==> config.mk <==
export PLATFORM = asap7
export DESIGN_NAME = mem_access_unit
export DESIGN_NICKNAME = d
export VERILOG_FILES = /design/src/rtl/mem_access_pkg.sv /design/src/rtl/mem_lane_align.sv /design/src/rtl/mem_access_unit.sv
export SDC_FILE = /design/constraint.sdc
export NUM_CORES = 1
export LEC_CHECK = 0
export BUFFER_PORTS_ARGS = -buffer_cell BUFx2_ASAP7_75t_R
export CAP_MARGIN = 10
export CORE_AREA = 1 1 16.3 16.5
export CORNER = TC
export DETAILED_ROUTE_END_ITERATION = 8
export DIE_AREA = 0 0 17.3 17.5
export SETUP_SLACK_MARGIN = 10.0
export SLEW_MARGIN = 20
export SYNTH_ARGS = -nofsm -noshare
export SYNTH_HDL_FRONTEND = slang
export SYNTH_SLANG_ARGS = --single-unit
export TNS_END_PERCENT = 30
==> constraint.sdc <==
# times in ps, capacitances in fF
create_clock -name clk -period 528 [get_ports clk]
set_input_delay 26.4 -clock clk [delete_from_list [all_inputs] [get_ports clk]]
set_output_delay 26.4 -clock clk [all_outputs]
set_load 5 [all_outputs]
==> src/rtl/mem_access_pkg.sv <==
// Shared types and constants for the data-memory access unit.
//   SIZE_* : request size codes (byte, half, word, reserved)
//   state_t: access FSM states
//   req_t  : latched request payload
package mem_access_pkg;

  localparam int unsigned MEM_BYTES_DEF = 2048;
  localparam int unsigned DATA_W        = 32;

  localparam logic [1:0] SIZE_B   = 2'b00;
  localparam logic [1:0] SIZE_H   = 2'b01;
  localparam logic [1:0] SIZE_W   = 2'b10;
  localparam logic [1:0] SIZE_RSV = 2'b11;

  typedef enum logic [2:0] {
    IDLE,
    LOAD,
    RMW_RD,
    WRITE,
    RESP
  } state_t;

  // Only the lane bits of the address are kept; the word address lives in the mem_addr register.
  typedef struct packed {
    logic              wr;
    logic [1:0]        size;
    logic              sgn;
    logic [1:0]        lane;
    logic [DATA_W-1:0] wdata;
  } req_t;

endpackage

==> src/rtl/mem_lane_align.sv <==
// Combinational byte/half lane handling for the memory access unit.
//   i_rdata   : word read from memory
//   i_wdata   : right-aligned store data
//   i_lane    : byte address bits [1:0]
//   i_size    : access size code
//   i_signed  : sign-extend sub-word loads
//   o_load_c  : extracted and extended load value
//   o_merge_c : i_rdata with the addressed lane replaced by i_wdata
module mem_lane_align
  import mem_access_pkg::*;
(
  input  logic [DATA_W-1:0] i_rdata,
  input  logic [DATA_W-1:0] i_wdata,
  input  logic [1:0]        i_lane,
  input  logic [1:0]        i_size,
  input  logic              i_signed,
  output logic [DATA_W-1:0] o_load_c,
  output logic [DATA_W-1:0] o_merge_c
);

  logic [7:0]  w_byte;
  logic [15:0] w_half;
  logic [4:0]  w_shift;

  assign w_shift = {i_lane, 3'b000};
  assign w_byte  = i_rdata[w_shift +: 8];
  assign w_half  = i_lane[1] ? i_rdata[31:16] : i_rdata[15:0];

  // Load extraction with sign/zero extension from the lane's top bit.
  always_comb begin
    o_load_c = i_rdata;
    case (i_size)
      SIZE_B:  o_load_c = {{24{i_signed & w_byte[7]}}, w_byte};
      SIZE_H:  o_load_c = {{16{i_signed & w_half[15]}}, w_half};
      default: o_load_c = i_rdata;
    endcase
  end

  // Store merge: addressed lane from store data, other lanes preserved.
  always_comb begin
    o_merge_c = i_rdata;
    case (i_size)
      SIZE_B: o_merge_c[w_shift +: 8] = i_wdata[7:0];
      SIZE_H: begin
        if (i_lane[1]) o_merge_c[31:16] = i_wdata[15:0];
        else           o_merge_c[15:0]  = i_wdata[15:0];
      end
      SIZE_W:  o_merge_c = i_wdata;
      default: o_merge_c = i_rdata;
    endcase
  end

endmodule

==> src/rtl/mem_access_unit.sv <==
// Initiator side of the data-memory port: one load/store per accept, single-cycle response.
//   clk, reset           : clock, async active-high reset
//   i_req_*/o_req_ready  : request from MEM stage (accept = valid & ready)
//   o_resp_*             : one-cycle response pulse with error flag and load data
//   o_mem_*/i_mem_rdata  : word-addressed data memory, combinational read, posedge write
module mem_access_unit
  import mem_access_pkg::*;
#(
  parameter int unsigned MEM_BYTES = MEM_BYTES_DEF,
  parameter int unsigned ADDR_W    = 32
) (
  input  logic              clk,
  input  logic              reset,
  input  logic              i_req_valid,
  output logic              o_req_ready,
  input  logic              i_req_wr,
  input  logic [1:0]        i_req_size,
  input  logic              i_req_signed,
  input  logic [ADDR_W-1:0] i_req_addr,
  input  logic [DATA_W-1:0] i_req_wdata,
  output logic              o_resp_valid,
  output logic              o_resp_err,
  output logic [DATA_W-1:0] o_resp_rdata,
  output logic [ADDR_W-1:0] o_mem_addr,
  output logic              o_mem_rd,
  output logic              o_mem_wr,
  output logic [DATA_W-1:0] o_mem_wdata,
  input  logic [DATA_W-1:0] i_mem_rdata
);

  state_t            r_state, w_nxt_state;
  req_t              r_req, w_nxt_req;
  logic              w_nxt_ready, w_nxt_resp_valid, w_nxt_resp_err;
  logic [DATA_W-1:0] w_nxt_resp_rdata, w_nxt_mem_wdata;
  logic [ADDR_W-1:0] w_nxt_mem_addr, w_word_addr;
  logic              w_nxt_mem_rd, w_nxt_mem_wr;
  logic              w_accept, w_err;
  logic [DATA_W-1:0] w_load_val, w_merge_val;

  assign w_accept    = i_req_valid & o_req_ready;
  assign w_word_addr = {i_req_addr[ADDR_W-1:2], 2'b00};

  // Request-time error classification; a failing request never touches memory.
  assign w_err = (i_req_size == SIZE_RSV)
               | ((i_req_size == SIZE_H) & i_req_addr[0])
               | ((i_req_size == SIZE_W) & (i_req_addr[1:0] != 2'b00))
               | (i_req_addr >= ADDR_W'(MEM_BYTES));

  mem_lane_align u_align (
    .i_rdata   (i_mem_rdata),
    .i_wdata   (r_req.wdata),
    .i_lane    (r_req.lane),
    .i_size    (r_req.size),
    .i_signed  (r_req.sgn),
    .o_load_c  (w_load_val),
    .o_merge_c (w_merge_val)
  );

  // Next state plus next values of every registered output.
  always_comb begin
    w_nxt_state      = r_state;
    w_nxt_req        = r_req;
    w_nxt_ready      = 1'b0;
    w_nxt_resp_valid = 1'b0;
    w_nxt_resp_err   = 1'b0;
    w_nxt_resp_rdata = '0;
    w_nxt_mem_addr   = '0;
    w_nxt_mem_rd     = 1'b0;
    w_nxt_mem_wr     = 1'b0;
    w_nxt_mem_wdata  = '0;
    case (r_state)
      IDLE: begin
        if (w_accept) begin
          w_nxt_req.wr    = i_req_wr;
          w_nxt_req.size  = i_req_size;
          w_nxt_req.sgn   = i_req_signed;
          w_nxt_req.lane  = i_req_addr[1:0];
          w_nxt_req.wdata = i_req_wdata;
          if (w_err) begin
            w_nxt_state      = RESP;
            w_nxt_resp_valid = 1'b1;
            w_nxt_resp_err   = 1'b1;
          end else if (!i_req_wr) begin
            w_nxt_state    = LOAD;
            w_nxt_mem_addr = w_word_addr;
            w_nxt_mem_rd   = 1'b1;
          end else if (i_req_size == SIZE_W) begin
            w_nxt_state     = WRITE;
            w_nxt_mem_addr  = w_word_addr;
            w_nxt_mem_wr    = 1'b1;
            w_nxt_mem_wdata = i_req_wdata;
          end else begin
            w_nxt_state    = RMW_RD;
            w_nxt_mem_addr = w_word_addr;
            w_nxt_mem_rd   = 1'b1;
          end
        end else begin
          w_nxt_ready = 1'b1;
        end
      end
      LOAD: begin
        w_nxt_state      = RESP;
        w_nxt_resp_valid = 1'b1;
        w_nxt_resp_rdata = w_load_val;
      end
      RMW_RD: begin
        w_nxt_state     = WRITE;
        w_nxt_mem_addr  = o_mem_addr;
        w_nxt_mem_wr    = 1'b1;
        w_nxt_mem_wdata = w_merge_val;
      end
      WRITE: begin
        w_nxt_state      = RESP;
        w_nxt_resp_valid = 1'b1;
      end
      RESP: begin
        w_nxt_state = IDLE;
        w_nxt_ready = 1'b1;
      end
      default: begin
        w_nxt_state = IDLE;
        w_nxt_ready = 1'b1;
      end
    endcase
  end

  // State, request latch and output registers; reset aborts any access in flight.
  always_ff @(posedge clk or posedge reset) begin
    if (reset) begin
      r_state      <= IDLE;
      r_req        <= '0;
      o_req_ready  <= 1'b1;
      o_resp_valid <= 1'b0;
      o_resp_err   <= 1'b0;
      o_resp_rdata <= '0;
      o_mem_addr   <= '0;
      o_mem_rd     <= 1'b0;
      o_mem_wr     <= 1'b0;
      o_mem_wdata  <= '0;
    end else begin
      r_state      <= w_nxt_state;
      r_req        <= w_nxt_req;
      o_req_ready  <= w_nxt_ready;
      o_resp_valid <= w_nxt_resp_valid;
      o_resp_err   <= w_nxt_resp_err;
      o_resp_rdata <= w_nxt_resp_rdata;
      o_mem_addr   <= w_nxt_mem_addr;
      o_mem_rd     <= w_nxt_mem_rd;
      o_mem_wr     <= w_nxt_mem_wr;
      o_mem_wdata  <= w_nxt_mem_wdata;
    end
  end

endmodule

## Yosys cells after proc, flatten, opt, wreduce, memory -nomap -nowiden

Cells that the tools add are included.

| storage, ports and cells | value |
|---|---|
| register bits after elaboration | 141 |
| latch bits | 0 |
| RAM bits | 0 |
| memory bits (read-only) | 0 |
| input bits | 103 |
| output and inout bits | 101 |
| logic and storage cells | 77 |
| memories kept | 0 |

| cells by class | value |
|---|---|
| add/subtract/negate cells | 1 |
| multiply operators | 0 |
| divide/modulo/power cells | 0 |
| order comparisons | 1 |
| equality and inequality tests | 9 |
| shift-type cells | 3 |
| multiplexer cells | 36 |
| bitwise gates (word level) | 8 |
| reductions and logical operators | 6 |

Operator list:

| cell | number |
|---|---|
| $mux W32 | 7 |
| $pmux W32 S2 | 3 |
| $pmux W32 S3 | 1 |
| $mux W16 | 3 |
| $bwmux W32 | 1 |
| $ge A32 B12 Y1 const B | 1 |
| $shift A8 B7 Y32 const A | 1 |
| $shiftx A32 B6 Y8 | 1 |
| $shiftx A8 B7 Y32 | 1 |
| $mux W1 | 14 |
| $pmux W3 S3 | 1 |
| $neg A5 Y7 | 1 |
| $eq A2 B2 Y1 const B | 3 |
| $eq A3 B2 Y1 const B | 2 |
| $mux W3 | 2 |
| $pmux W1 S2 | 3 |
| $and A1 B1 Y1 | 5 |
| $eq A2 B1 Y1 const B | 2 |
| $eq A3 B1 Y1 const B | 1 |
| $logic_not A3 Y1 | 1 |
| $or A1 B1 Y1 | 3 |
| $reduce_or A3 Y1 | 1 |
| $logic_not A2 Y1 | 1 |
| $mux W2 | 1 |
| other kinds (4) | 4 |

## Longest topological paths before layout

Gate-level depths: netlist of the first run.

| depth | value |
|---|---|
| depth in word-level cells | 8 |
| depth in mapped cells | 7 |
| depth with buffers taken out | 5 |

## Hierarchy

Synthesis of the first run repeated with hierarchy kept, for this count alone.

| second synthesis, totals | value |
|---|---|
| cells, all modules | 650 |
| area total of the unflattened synthesis | 92.218 µm² |

By module, submodules not included:

| module | instances | cells an instance | area each (µm²) | sequential area each (µm²) |
|---|---|---|---|---|
| mem_access_unit | 1 | 468 | 72.258 | 44.731 |
| mem_lane_align | 1 | 182 | 19.960 | 0.000 |

## Worst setup path after synthesis of the first run

Ideal clock, no wire load.

| path | value |
|---|---|
| path type | register to register |
| from | reg o_req_ready |
| to | reg o_mem_wdata[10] |
| setup time | 18.9 ps |
| arrival | 257.6 ps |
| data required time | 509.1 ps |
| path slack | 251.5 ps |
| stages on the path, launching flop included | 7 |
| path buffers | 1 |
| clock period less this slack | 276.5 ps |
| cells stage by stage | DFFASRHQNx1 > INVx2 > AND5x2 > AND4x1 > AND4x2 > BUFx6f > AO22x2 |

| between the ends | value |
|---|---|
| word-level cells in the longest chain between the ends | 3 |

Ends and longest elaborated chain:

| what | line | text |
|---|---|---|
| start, declared | mem_access_unit.sv:15 | `output logic o_req_ready,` |
| start signal, assigned | mem_access_unit.sv:143 | `o_req_ready <= w_nxt_ready;` |
| $and A1 B1 Y1 | mem_access_unit.sv:40 | `assign w_accept = i_req_valid & o_req_ready;` |
| $mux W32 | mem_access_unit.sv:73 | `if (w_accept) begin` |
| $pmux W32 S2 | mem_access_unit.sv:71 | `case (r_state)` |
| named net w_nxt_mem_wdata[10] | mem_access_unit.sv:34 | `logic [DATA_W-1:0] w_nxt_resp_rdata, w_nxt_mem_wdata;` |
| end signal, assigned | mem_access_unit.sv:150 | `o_mem_wdata <= w_nxt_mem_wdata;` |
| end, declared | mem_access_unit.sv:27 | `output logic [DATA_W-1:0] o_mem_wdata,` |

The timed path passes the listed nets, and every way through them passes these cells.
A chain may end at the register's enable or synchronous reset.

## Worst setup path in the final report of the first run

| path | value |
|---|---|
| from | reg r_req[36] (netlist bit) |
| to | reg o_mem_wdata[7] |

| between the ends | value |
|---|---|
| word-level cells in the longest chain between the ends | 3 |
| elaborated cells between the ends (all ways) | 5 |
| those cells by class | eq/ne: 2; mux: 2; reduce/logical: 1 |

Ends and longest elaborated chain:

| what | line | text |
|---|---|---|
| start, declared | mem_access_unit.sv:32 | `req_t r_req, w_nxt_req;` |
| start signal, assigned | mem_access_unit.sv:142 | `r_req <= w_nxt_req;` |
| $eq A2 B2 Y1, or another cell as far along | mem_lane_align.sv:42 | `case (i_size)` |
| $pmux W32 S3 * | mem_lane_align.sv:42 |  |
| $pmux W32 S2 * | mem_access_unit.sv:71 |  |
| named net w_nxt_mem_wdata[7] | mem_access_unit.sv:34 |  |

Mark *: on every way through the listed nets, which the timed path passes. The rest lies on a longest branch.

==> results of run 1 <==
metal layers:
layer	vias up	wire length (um)	track usage, %	part of all wire [%]
M7	-	0	0	0
M6	0	0	0	0
M5	2	108	3.21	4.2
M4	109	284	3.71	11
M3	526	1210	20.0	47
M2	4235	963	23.0	38
M1	2999	-	-	-
per-stage QoR:
stage / area, sq um / cells / utilization [%] / hold WS [ps] / power, uW
floorplan: 97.9 / 786 / - / 32.8 / 402
global placement: 110 / 1027 / 47.1 / 49.6 / 435
detailed placement: 110 / 1027 / 47.1 / 49.8 / 436
CTS: 129 / 1244 / 55.1 / 0.126 / 756
global route: 131 / 1263 / 55.9 / 0.217 / 781
finish: 131 / 1263 / 55.9 / 2.83 / 760
timing repair:
action / in CTS / in global routing
setup buffers: 0 / 0
gates resized for setup: 0 / 0
hold buffers: 185 / 17
endpoints found under the hold margin: 155 / 48
tightest hold or removal path: stages:
cell and delay, ps:
BUFx2 15, BUFx2 17, BUFx2 18, OA21x2 23
cell usage in the layout, fill, tap and decap left out, types with 2 or more instances in the layout:
cell type and count:
BUFx2 382, INVx1 123, DFFASRHQNx1 118, TIEHIx1 118
OA21x2 63, AND2x2 35, OR2x2 33, AO22x2 30
AO21x1 24, TIELOx1 23, AND3x1 21, OR4x1 20
BUFx10 20, AO22x1 19, OAI21x1 16, NAND2x1 15
AO221x1 14, OA211x2 13, OR3x1 11, AO222x2 9
BUFx3 8, NOR2x1 5, INVx4 4, AND4x1 3
INVx3 3, INVx2 2, AOI21x1 2, INVx5 2
INVx6 2, BUFx16f 2
power by group:
part	switching [uW]	internal (uW)	total, uW
Combinational	121	118	239
Sequential	19.8	201	220
Clock	126	175	301
flip-flops by register name (all words and copies together), names as in the netlist:
name / cells
r_req: 37
o_mem_wdata: 32
o_resp_rdata: 32
o_mem_addr: 9
r_state: 3
o_mem_rd: 1
o_mem_wr: 1
o_req_ready: 1
o_resp_err: 1
o_resp_valid: 1
path summary, 6_finish.rpt:
| path | from | to | slack [ps] |
|---|---|---|---|
| worst max-delay path | r_req[36] | o_mem_wdata[7] | 102 |
| worst max register to register | r_req[36] | o_mem_wdata[7] | 102 |
| max in group asynchronous | reset | o_req_ready | 411 |
| worst min register to register | r_req[22] | r_req[22] | 71 |
| worst min-delay path | i_req_wdata[10] | r_req[10] | 3 |
| min in group asynchronous | reset | o_resp_rdata[1] | 10 |
layout make-up:
| class | count | area [sq um] | share of cell area [%] |
|---|---|---|---|
| clock inverter | 11 | 1.25 | 0.956 |
| multi-input combinational | 340 | 36.7 | 28.0 |
| tie | 141 | 6.17 | 4.70 |
| sequential | 118 | 44.7 | 34.1 |
| clock buffer | 21 | 4.18 | 3.19 |
| timing repair buffer | 392 | 29.2 | 22.3 |
| tap | 114 | 3.32 | 2.54 |
| inverter | 126 | 5.57 | 4.25 |
cell families (layout without fill, tap and decap cells):
| group | count (synthesis) | in the layout |
|---|---|---|
| AO/OA/AOI/OAI | 193 | 193 |
| buffers and inverters | 187 | 550 |
| flip-flops | 118 | 118 |
| other | 2 | 141 |
| AND/OR/NAND/NOR | 147 | 147 |
==> qor.csv, run 1 <==
stage,metric,value,unit
timing,endpoints failing setup,0,
timing,headroom to the max-slew limit,31.8,%
synthesis,area share of and/or/nand/nor cells after synthesis,14.7,%
placed_design,dpl hpwl,1790,um
routing,Detailed Routing Iterations Pass 1,4,
setup_path,Top Family by Delay on Critical Path,buffers and inverters,
routing,routed length per instance,2.03,um
cts,H-tree depth,4,
setup_path,startpoint types,flop,
synthesis,"count leader, synth",INVx1,
setup_path,CP max-delay cell,DFFASRHQNx1,
die,Initial Util,39.2,%
timing,achievable frequency,2350,MHz
synthesis,complex-gate fraction of the synthesized area,25.3,%
timing,TNS Setup,0,ps
timing,fin crit share,80.7,%
global_routing,GRT overflow,0,
setup_path,"Req. time, crit path",604,ps
timing,Final Hold Vio Count,0,
die,core area,234,sq um
synthesis,"flops & latches, synth",118,
synthesis,post-synthesis adder-cell area fraction,0,%
die,full die area,303,sq um
placed_design,GPL Wtd Cong,0.577,
die,chip height,17.5,um
min_path,worst hold path class,input pin to flop,
global_routing,global-route wire length before repair,3850,um
setup_path,CP Depth,7,
status,outcome,"finished, final reports clean",
routing,Remaining DRCs,0,
job,max-cap viol count,0,
cts,Worst-path clk slew,15,ps
setup_path,CP bufs+invs,3,
routing,Starting DRT DRC Count,189,
min_path,Hold Path Stages,4,
global_routing,largest net degree at the start of global routing,71,
global_routing,vias in the first global route,7299,
placed_design,PortBufs,180,
routing,final WL,2560,um
final_layout,"Area growth, synth to finish",42.9,%
setup_path,crit-path max cell delay,100,ps
cts,Num CTS Buffers,17,
synthesis,cell taking the most area after synthesis,DFFASRHQNx1,
synthesis,"Top FF cell, synth",DFFASRHQNx1,
cts,TritonCTS clock tree,built,
cts,clk sinks,118,
final_layout,Final nets,1239,
setup_path,worst path arrival time,502,ps
synthesis,ys async rst share,100,%
timing,min Tclk post-route,426,ps
synthesis,Post-Syn Area per Cell,0.142,sq um
synthesis,Synth Warn #,1,
die,Rows,57,
final_layout,antenna cell count,0,
power_and_ir_drop,peak supply drop,2.32,mV
setup_path,worst path cell trace,"INVx2, NAND2x1, BUFx3, NAND2x1, AO21x1, AO22x2, BUFx2",
timing,RSZ-0062 raised after global routing,false,
synthesis,post-synthesis xor/xnor area fraction,0,%
synthesis,Mapped Cells,647,
routing,Antenna Nets Post-Route,0,
power_and_ir_drop,leakage,0.101,uW
synthesis,post-synthesis cell type count,33,
cts,Clock Latency Late Sink,84,ps
synthesis,largest cells by area after synthesis,"DFFASRHQNx1 (49%), OA21x2 (7.0%), INVx1 (5.9%)",
global_routing,Total Routing Usage GR,10.1,%
die,Die Span X,17.3,um
synthesis,cell area after synthesis,91.8,sq um
setup_path,worst setup path category,flop to flop,
routing,vias per cell,6.23,
timing,clock skew,4.95,ps
routing,via count,7871,
final_layout,fraction of layout instances using a drive strength above 1,53.4,%
die,I/O pin cnt,204,
final_layout,filler cell count,1313,
timing,Slew @ Worst Pin,218,ps
timing,"Slew Viols, Final",0,
setup_path,Critical Path End Type,flop,
setup_path,worst-path fanout max,25,
synthesis,Synth top area share,48.7,%
setup_path,Reg2Reg Depth,7,
synthesis,Synth top cells by count,"INVx1 (124), DFFASRHQNx1 (118), OA21x2 (63)",
cts,CTS max path bufs,2,
synthesis,register area share after synthesis,48.7,%
setup_path,crit-path most repeated cell,NAND2x1,
power_and_ir_drop,PD cells,5800,mW/mm^2
placed_design,pre-CTS WS,130,ps
synthesis,main combinational cell family by area after synthesis,compound AO/OA/AOI/OAI gates,
timing,post-route setup slack,102,ps
cts,CTS root buf,BUFx4,
Power figures use the tool's default switching activity.
==> run 2: changes to the inputs <==
Clock period 528 ps to 395 ps, I/O delays scaled along.
==> qor.csv, run 2 (synthesis results as in run 1) <==
stage,metric,value,unit
status,outcome,"finished, final reports clean",
routing,Remaining DRCs,0,
timing,Slew @ Worst Pin,198,ps
cts,Worst-path clk slew,14,ps
cts,TritonCTS clock tree,built,
timing,fin crit share,94.9,%
final_layout,max reg flops,37,
timing,"Slew Viols, Final",0,
final_layout,"most common cell after layout, fill and taps aside",BUFx2,
global_routing,largest net degree at the start of global routing,59,
global_routing,Total Routing Usage GR,10.2,%
global_routing,global-route wire length before repair,3900,um
final_layout,antenna cell count,0,
die,Rows,57,
setup_path,worst-path fanout max,16,
final_layout,fraction of layout instances using a drive strength above 1,54.9,%
die,Initial Util,39.2,%
die,chip height,17.5,um
routing,final WL,2540,um
timing,RSZ-0062 raised after global routing,true,
min_path,Hold Path Stages,4,
global_routing,grt M2 use,23.3,%
job,max-cap viol count,0,
die,Die Span X,17.3,um
final_layout,top register by number of flip-flops,r_req,
routing,routed length per instance,1.95,um
die,I/O pin cnt,204,
global_routing,grt M4 use,3.86,%
timing,TNS Setup,0,ps
global_routing,vias in the first global route,7615,
timing,Hold Slack,4.65,ps
placed_design,GPL Wtd Cong,0.567,
global_routing,gr busiest metal,M2,
final_layout,"commonest non-fill, non-tap cells in the layout","BUFx2 (418), INVx1 (123), DFFASRHQNx1 (118), TIEHIx1 (118), OA21x2 (63)",
cts,H-tree depth,4,
routing,Detailed Routing Iterations Pass 1,4,
cts,CTS root buf,BUFx4,
routing,Antenna Nets Post-Route,0,
timing,min Tclk post-route,375,ps
setup_path,worst path arrival time,440,ps
timing,headroom to the max-slew limit,38.1,%
placed_design,dpl hpwl,1760,um
final_layout,top flop regs,"r_req: 37 flops, o_mem_wdata: 32 flops, o_resp_rdata: 32 flops",
setup_path,"Req. time, crit path",459,ps
power_and_ir_drop,peak supply drop,3.24,mV
cts,Num CTS Buffers,17,
timing,clock skew,5.75,ps
cts,Post-CTS Resized,0,
die,full die area,303,sq um
global_routing,GRT overflow,0,
cts,Clock Latency Late Sink,84,ps
final_layout,"Area growth, synth to finish",45.6,%
setup_path,startpoint types,flop,
cts,clk sinks,118,
power_and_ir_drop,leakage,0.104,uW
timing,achievable frequency,2670,MHz
routing,vias per cell,6.22,
final_layout,Final nets,1278,
die,core area,234,sq um
global_routing,M3 Usage GRT,20.0,%
setup_path,Reg2Reg Depth,5,
timing,Final Hold Vio Count,0,
routing,Starting DRT DRC Count,215,
final_layout,filler cell count,1360,
setup_path,worst setup path category,flop to flop,
power_and_ir_drop,PD cells,7720,mW/mm^2
setup_path,Critical Path End Type,flop,
timing,endpoints failing setup,0,
cts,CTS max path bufs,2,
min_path,worst hold path class,input pin to flop,
routing,via count,8104,
placed_design,PortBufs,180,
-- run 2: layout make-up --
cell class / count / area, sq um / share of cell area, %
inverter: 126 / 5.57 / 4.17
tap: 114 / 3.32 / 2.49
timing repair buffer: 430 / 31.7 / 23.7
sequential: 118 / 44.7 / 33.5
clock buffer: 27 / 5.00 / 3.74
multi-input combinational: 341 / 36.8 / 27.5
tie: 141 / 6.17 / 4.61
clock inverter: 5 / 0.379 / 0.284
-- run 2: timing repair --
item / in CTS / in global routing
endpoints found under the setup margin: 0 / 31
hold buffers: 214 / 22
setup buffers: 0 / 0
hold endpoints to repair: 170 / 15
-- run 2: critical path: stages, from the launching register on --
cell         delay (ps)
DFFASRHQNx1          83
AND5x2               49
AND4x1               60
AND4x1               96
AO22x2               47
BUFx2                18
-- run 2: stage by stage --
step / std cells / power (uW) / setup slack [ps] / cell area, sq um / util [%]
3_5_place_dp: 1033 / 588 / 38.8 / 111 / 47.3
5_1_grt: 1302 / 1060 / 8.44 / 134 / 57.0
2_1_floorplan: 786 / 537 / 119 / 97.9 / -
4_1_cts: 1279 / 1030 / 19.2 / 132 / 56.3
3_3_place_gp: 1033 / 588 / 41.6 / 111 / 47.3
6_report: 1302 / 1030 / 20.0 / 134 / 57.0
-- run 2: worst paths after layout --
kind	from	end	slack [ps]
min reg2reg	r_req[23]	r_req[23]	73
min	i_mem_rdata[26]	o_resp_rdata[26]	5
min in group asynchronous	reset	o_mem_wdata[19]	19
max reg2reg	r_state[0]	o_mem_wdata[9]	20
max in group asynchronous	reset	r_req[14]	246
max	r_state[0]	o_mem_wdata[9]	20
-- run 2: metal layers --
| layer | vias to the layer above | wire [um] |
|---|---|---|
| M7 | - | 0 |
| M2 | 4369 | 969 |
| M1 | 3080 | - |
| M3 | 539 | 1210 |
| M4 | 116 | 264 |
| M5 | 0 | 96 |
| M6 | 0 | 0 |
-- run 2: report_power, final --
group	total (uW)	switching [uW]	leakage [uW]	internal, uW
sequential	287	18.2	0.0184	268
combinational	338	174	0.0775	164
clock	407	148	0.00769	260
==> run 3: changes to the inputs <==
Settings changed: CORE_AREA 1 1 16.3 16.5 to 1 1 14.3 14.5, DIE_AREA 0 0 17.3 17.5 to 0 0 15.3 15.5, MAX_ROUTING_LAYER set to M5, PLACE_DENSITY set to 0.81.
==> qor.csv, run 3 (synthesis results as in run 1) <==
stage,metric,value,unit
status,outcome,"finished, final reports clean",
power_and_ir_drop,PD cells,7680,mW/mm^2
routing,Antenna Nets Post-Route,0,
final_layout,max reg flops,37,
setup_path,Critical Path End Type,flop,
timing,min Tclk post-route,382,ps
placed_design,GPL Wtd Cong,0.613,
cts,clk sinks,118,
final_layout,antenna cell count,0,
setup_path,CP bufs+invs,1,
routing,final WL,2530,um
power_and_ir_drop,Internal Power,685,uW
min_path,Hold Path Stages,4,
placed_design,dpl hpwl,1660,um
die,Rows,49,
cts,H-tree depth,4,
power_and_ir_drop,peak supply drop,2.98,mV
global_routing,largest net degree at the start of global routing,57,
setup_path,Reg2Reg Depth,5,
setup_path,crit-path max cell delay,96,ps
timing,Final Hold Vio Count,0,
die,full die area,237,sq um
timing,RSZ-0062 raised after global routing,false,
final_layout,"commonest non-fill, non-tap cells in the layout","BUFx2 (424), INVx1 (123), DFFASRHQNx1 (118), TIEHIx1 (118), OA21x2 (63)",
routing,via count,8348,
power_and_ir_drop,share of power burned in the clock network,38.8,%
cts,Num CTS Buffers,17,
die,I/O pin cnt,204,
min_path,Hold Crit Start,i_mem_rdata[24],
placed_design,PortBufs,180,
final_layout,fraction of layout instances using a drive strength above 1,55.0,%
setup_path,R2R Path Start,r_state[0],
timing,fin crit share,96.8,%
placed_design,DP Area,110,sq um
timing,endpoints failing setup,0,
final_layout,final instance area,133,sq um
cts,Post-CTS Resized,0,
timing,achievable frequency,2620,MHz
cts,Clock Latency Late Sink,84,ps
setup_path,CP max-delay cell,AND4x1,
global_routing,Total Routing Usage GR,16.6,%
final_layout,"Area growth, synth to finish",45.2,%
die,core area,175,sq um
setup_path,"reg-to-reg slack, setup",13,ps
timing,clock skew,4.99,ps
setup_path,worst path arrival time,446,ps
setup_path,"Req. time, crit path",458,ps
timing,headroom to the max-slew limit,50.6,%
cts,CTS max path bufs,2,
global_routing,vias in the first global route,7741,
cts,TritonCTS clock tree,built,
setup_path,worst setup path category,flop to flop,
setup_path,crit-path most repeated cell,AND4x1,
job,max-cap viol count,0,
die,Die Span X,15.3,um
cts,Worst-path clk slew,14,ps
global_routing,global-route wire length before repair,3820,um
global_routing,GRT overflow,0,
die,Initial Util,52.4,%
setup_path,worst-path fanout max,16,
routing,Detailed Routing Iterations Pass 1,6,
final_layout,Final nets,1282,
setup_path,Top Family by Delay on Critical Path,simple AND/OR/NAND/NOR gates,
setup_path,worst path cell trace,"AND5x2, AND4x1, AND4x1, AO22x1, BUFx2",
final_layout,"most common cell after layout, fill and taps aside",BUFx2,
min_path,hold worst-path end,o_resp_rdata[24],
cts,CTS root buf,BUFx4,
min_path,worst hold path class,input pin to flop,
timing,Slew @ Worst Pin,158,ps
final_layout,top flop regs,"r_req: 37 flops, o_mem_wdata: 32 flops, o_resp_rdata: 32 flops",
routing,routed length per instance,1.96,um
setup_path,Critical R2R Capture,o_mem_wdata[0],
power_and_ir_drop,leakage,0.104,uW
timing,TNS Setup,0,ps
timing,"Slew Viols, Final",0,
power_and_ir_drop,Logic pwr share,32.7,%
cts,Post-CTS Setup Inserts,0,
routing,vias per cell,6.47,
power_and_ir_drop,Flop pwr share,28.5,%
power_and_ir_drop,Sw Ratio,33.1,%
routing,Starting DRT DRC Count,232,
setup_path,startpoint types,flop,
power_and_ir_drop,NetSw,338,uW
die,chip height,15.5,um
final_layout,top register by number of flip-flops,r_req,
routing,Remaining DRCs,0,
[run 3: cell count changes in the layout (fill, tap and decap cells not counted)]
cell    delta
BUFx3      +1
BUFx8      -4
BUFx6f     -1
BUFx2      +6
BUFx10     +2
[run 3: worst max path at each step]
stage,startpoint,end,slack [ps],cells past startpoint
after floorplan,o_req_ready,o_mem_wdata[10],119,6
after global placement,r_state[0],o_mem_wdata[12],50,4
after detailed placement,r_state[0],o_mem_wdata[27],42,4
after CTS,r_state[0],o_mem_wdata[27],24,5
after global routing,r_state[0],o_mem_wdata[16],11,5
final,r_state[0],o_mem_wdata[0],13,5
[run 3: timing repair]
action                                  in CTS  in global routing
endpoints found under the setup margin       0                 10
hold buffers                               212                 28
endpoints found under the hold margin      149                 20
[run 3: power by group through the flow]
stage               clock network (uW)  registers [uW]  logic [uW]
floorplan                            0             289         247
global placement                     0             295         286
detailed placement                   0             296         287
CTS                                397             291         322
global route                       410             292         348
finish                             397             291         335
[run 3: final cells by class]
cell class,instances,area (sq um)
clock buffer,27,4.86
clock inverter,5,0.379
fill,796,41.8
inverter,126,5.57
multi-input combinational,341,36.8
sequential,118,44.7
tap,98,2.86
tie,141,6.17
timing repair buffer,434,31.9
[run 3: worst reg2reg max path, stage delays in order (launching register included)]
cell and delay [ps]:
DFFASRHQNx1 85, AND5x2 50, AND4x1 61, AND4x1 97
AO22x1 50, BUFx2 19
[run 3: routing by layer]
layer	wire (um)	vias to the layer above	GRT usage, %
M1	-	3088	-
M2	803	4355	28.5
M3	1250	765	25.6
M4	358	140	3.97
M5	120	0	4.46
M6	0	0	-
M7	0	-	-
[run 3: per-stage QoR]
step | utilization, % | instances | worst slack [ps] | power [uW] | hold slack (ps)
detailed placement | 63.1 | 1017 | 42.0 | 583 | 43.3
global placement | 63.1 | 1017 | 50.4 | 581 | 43.1
finish | 76.1 | 1290 | 12.8 | 1020 | 3.78
global route | 76.1 | 1290 | 10.9 | 1050 | 0.168
floorplan | - | 786 | 119 | 537 | 26.1
CTS | 74.9 | 1261 | 24.0 | 1010 | -17.3
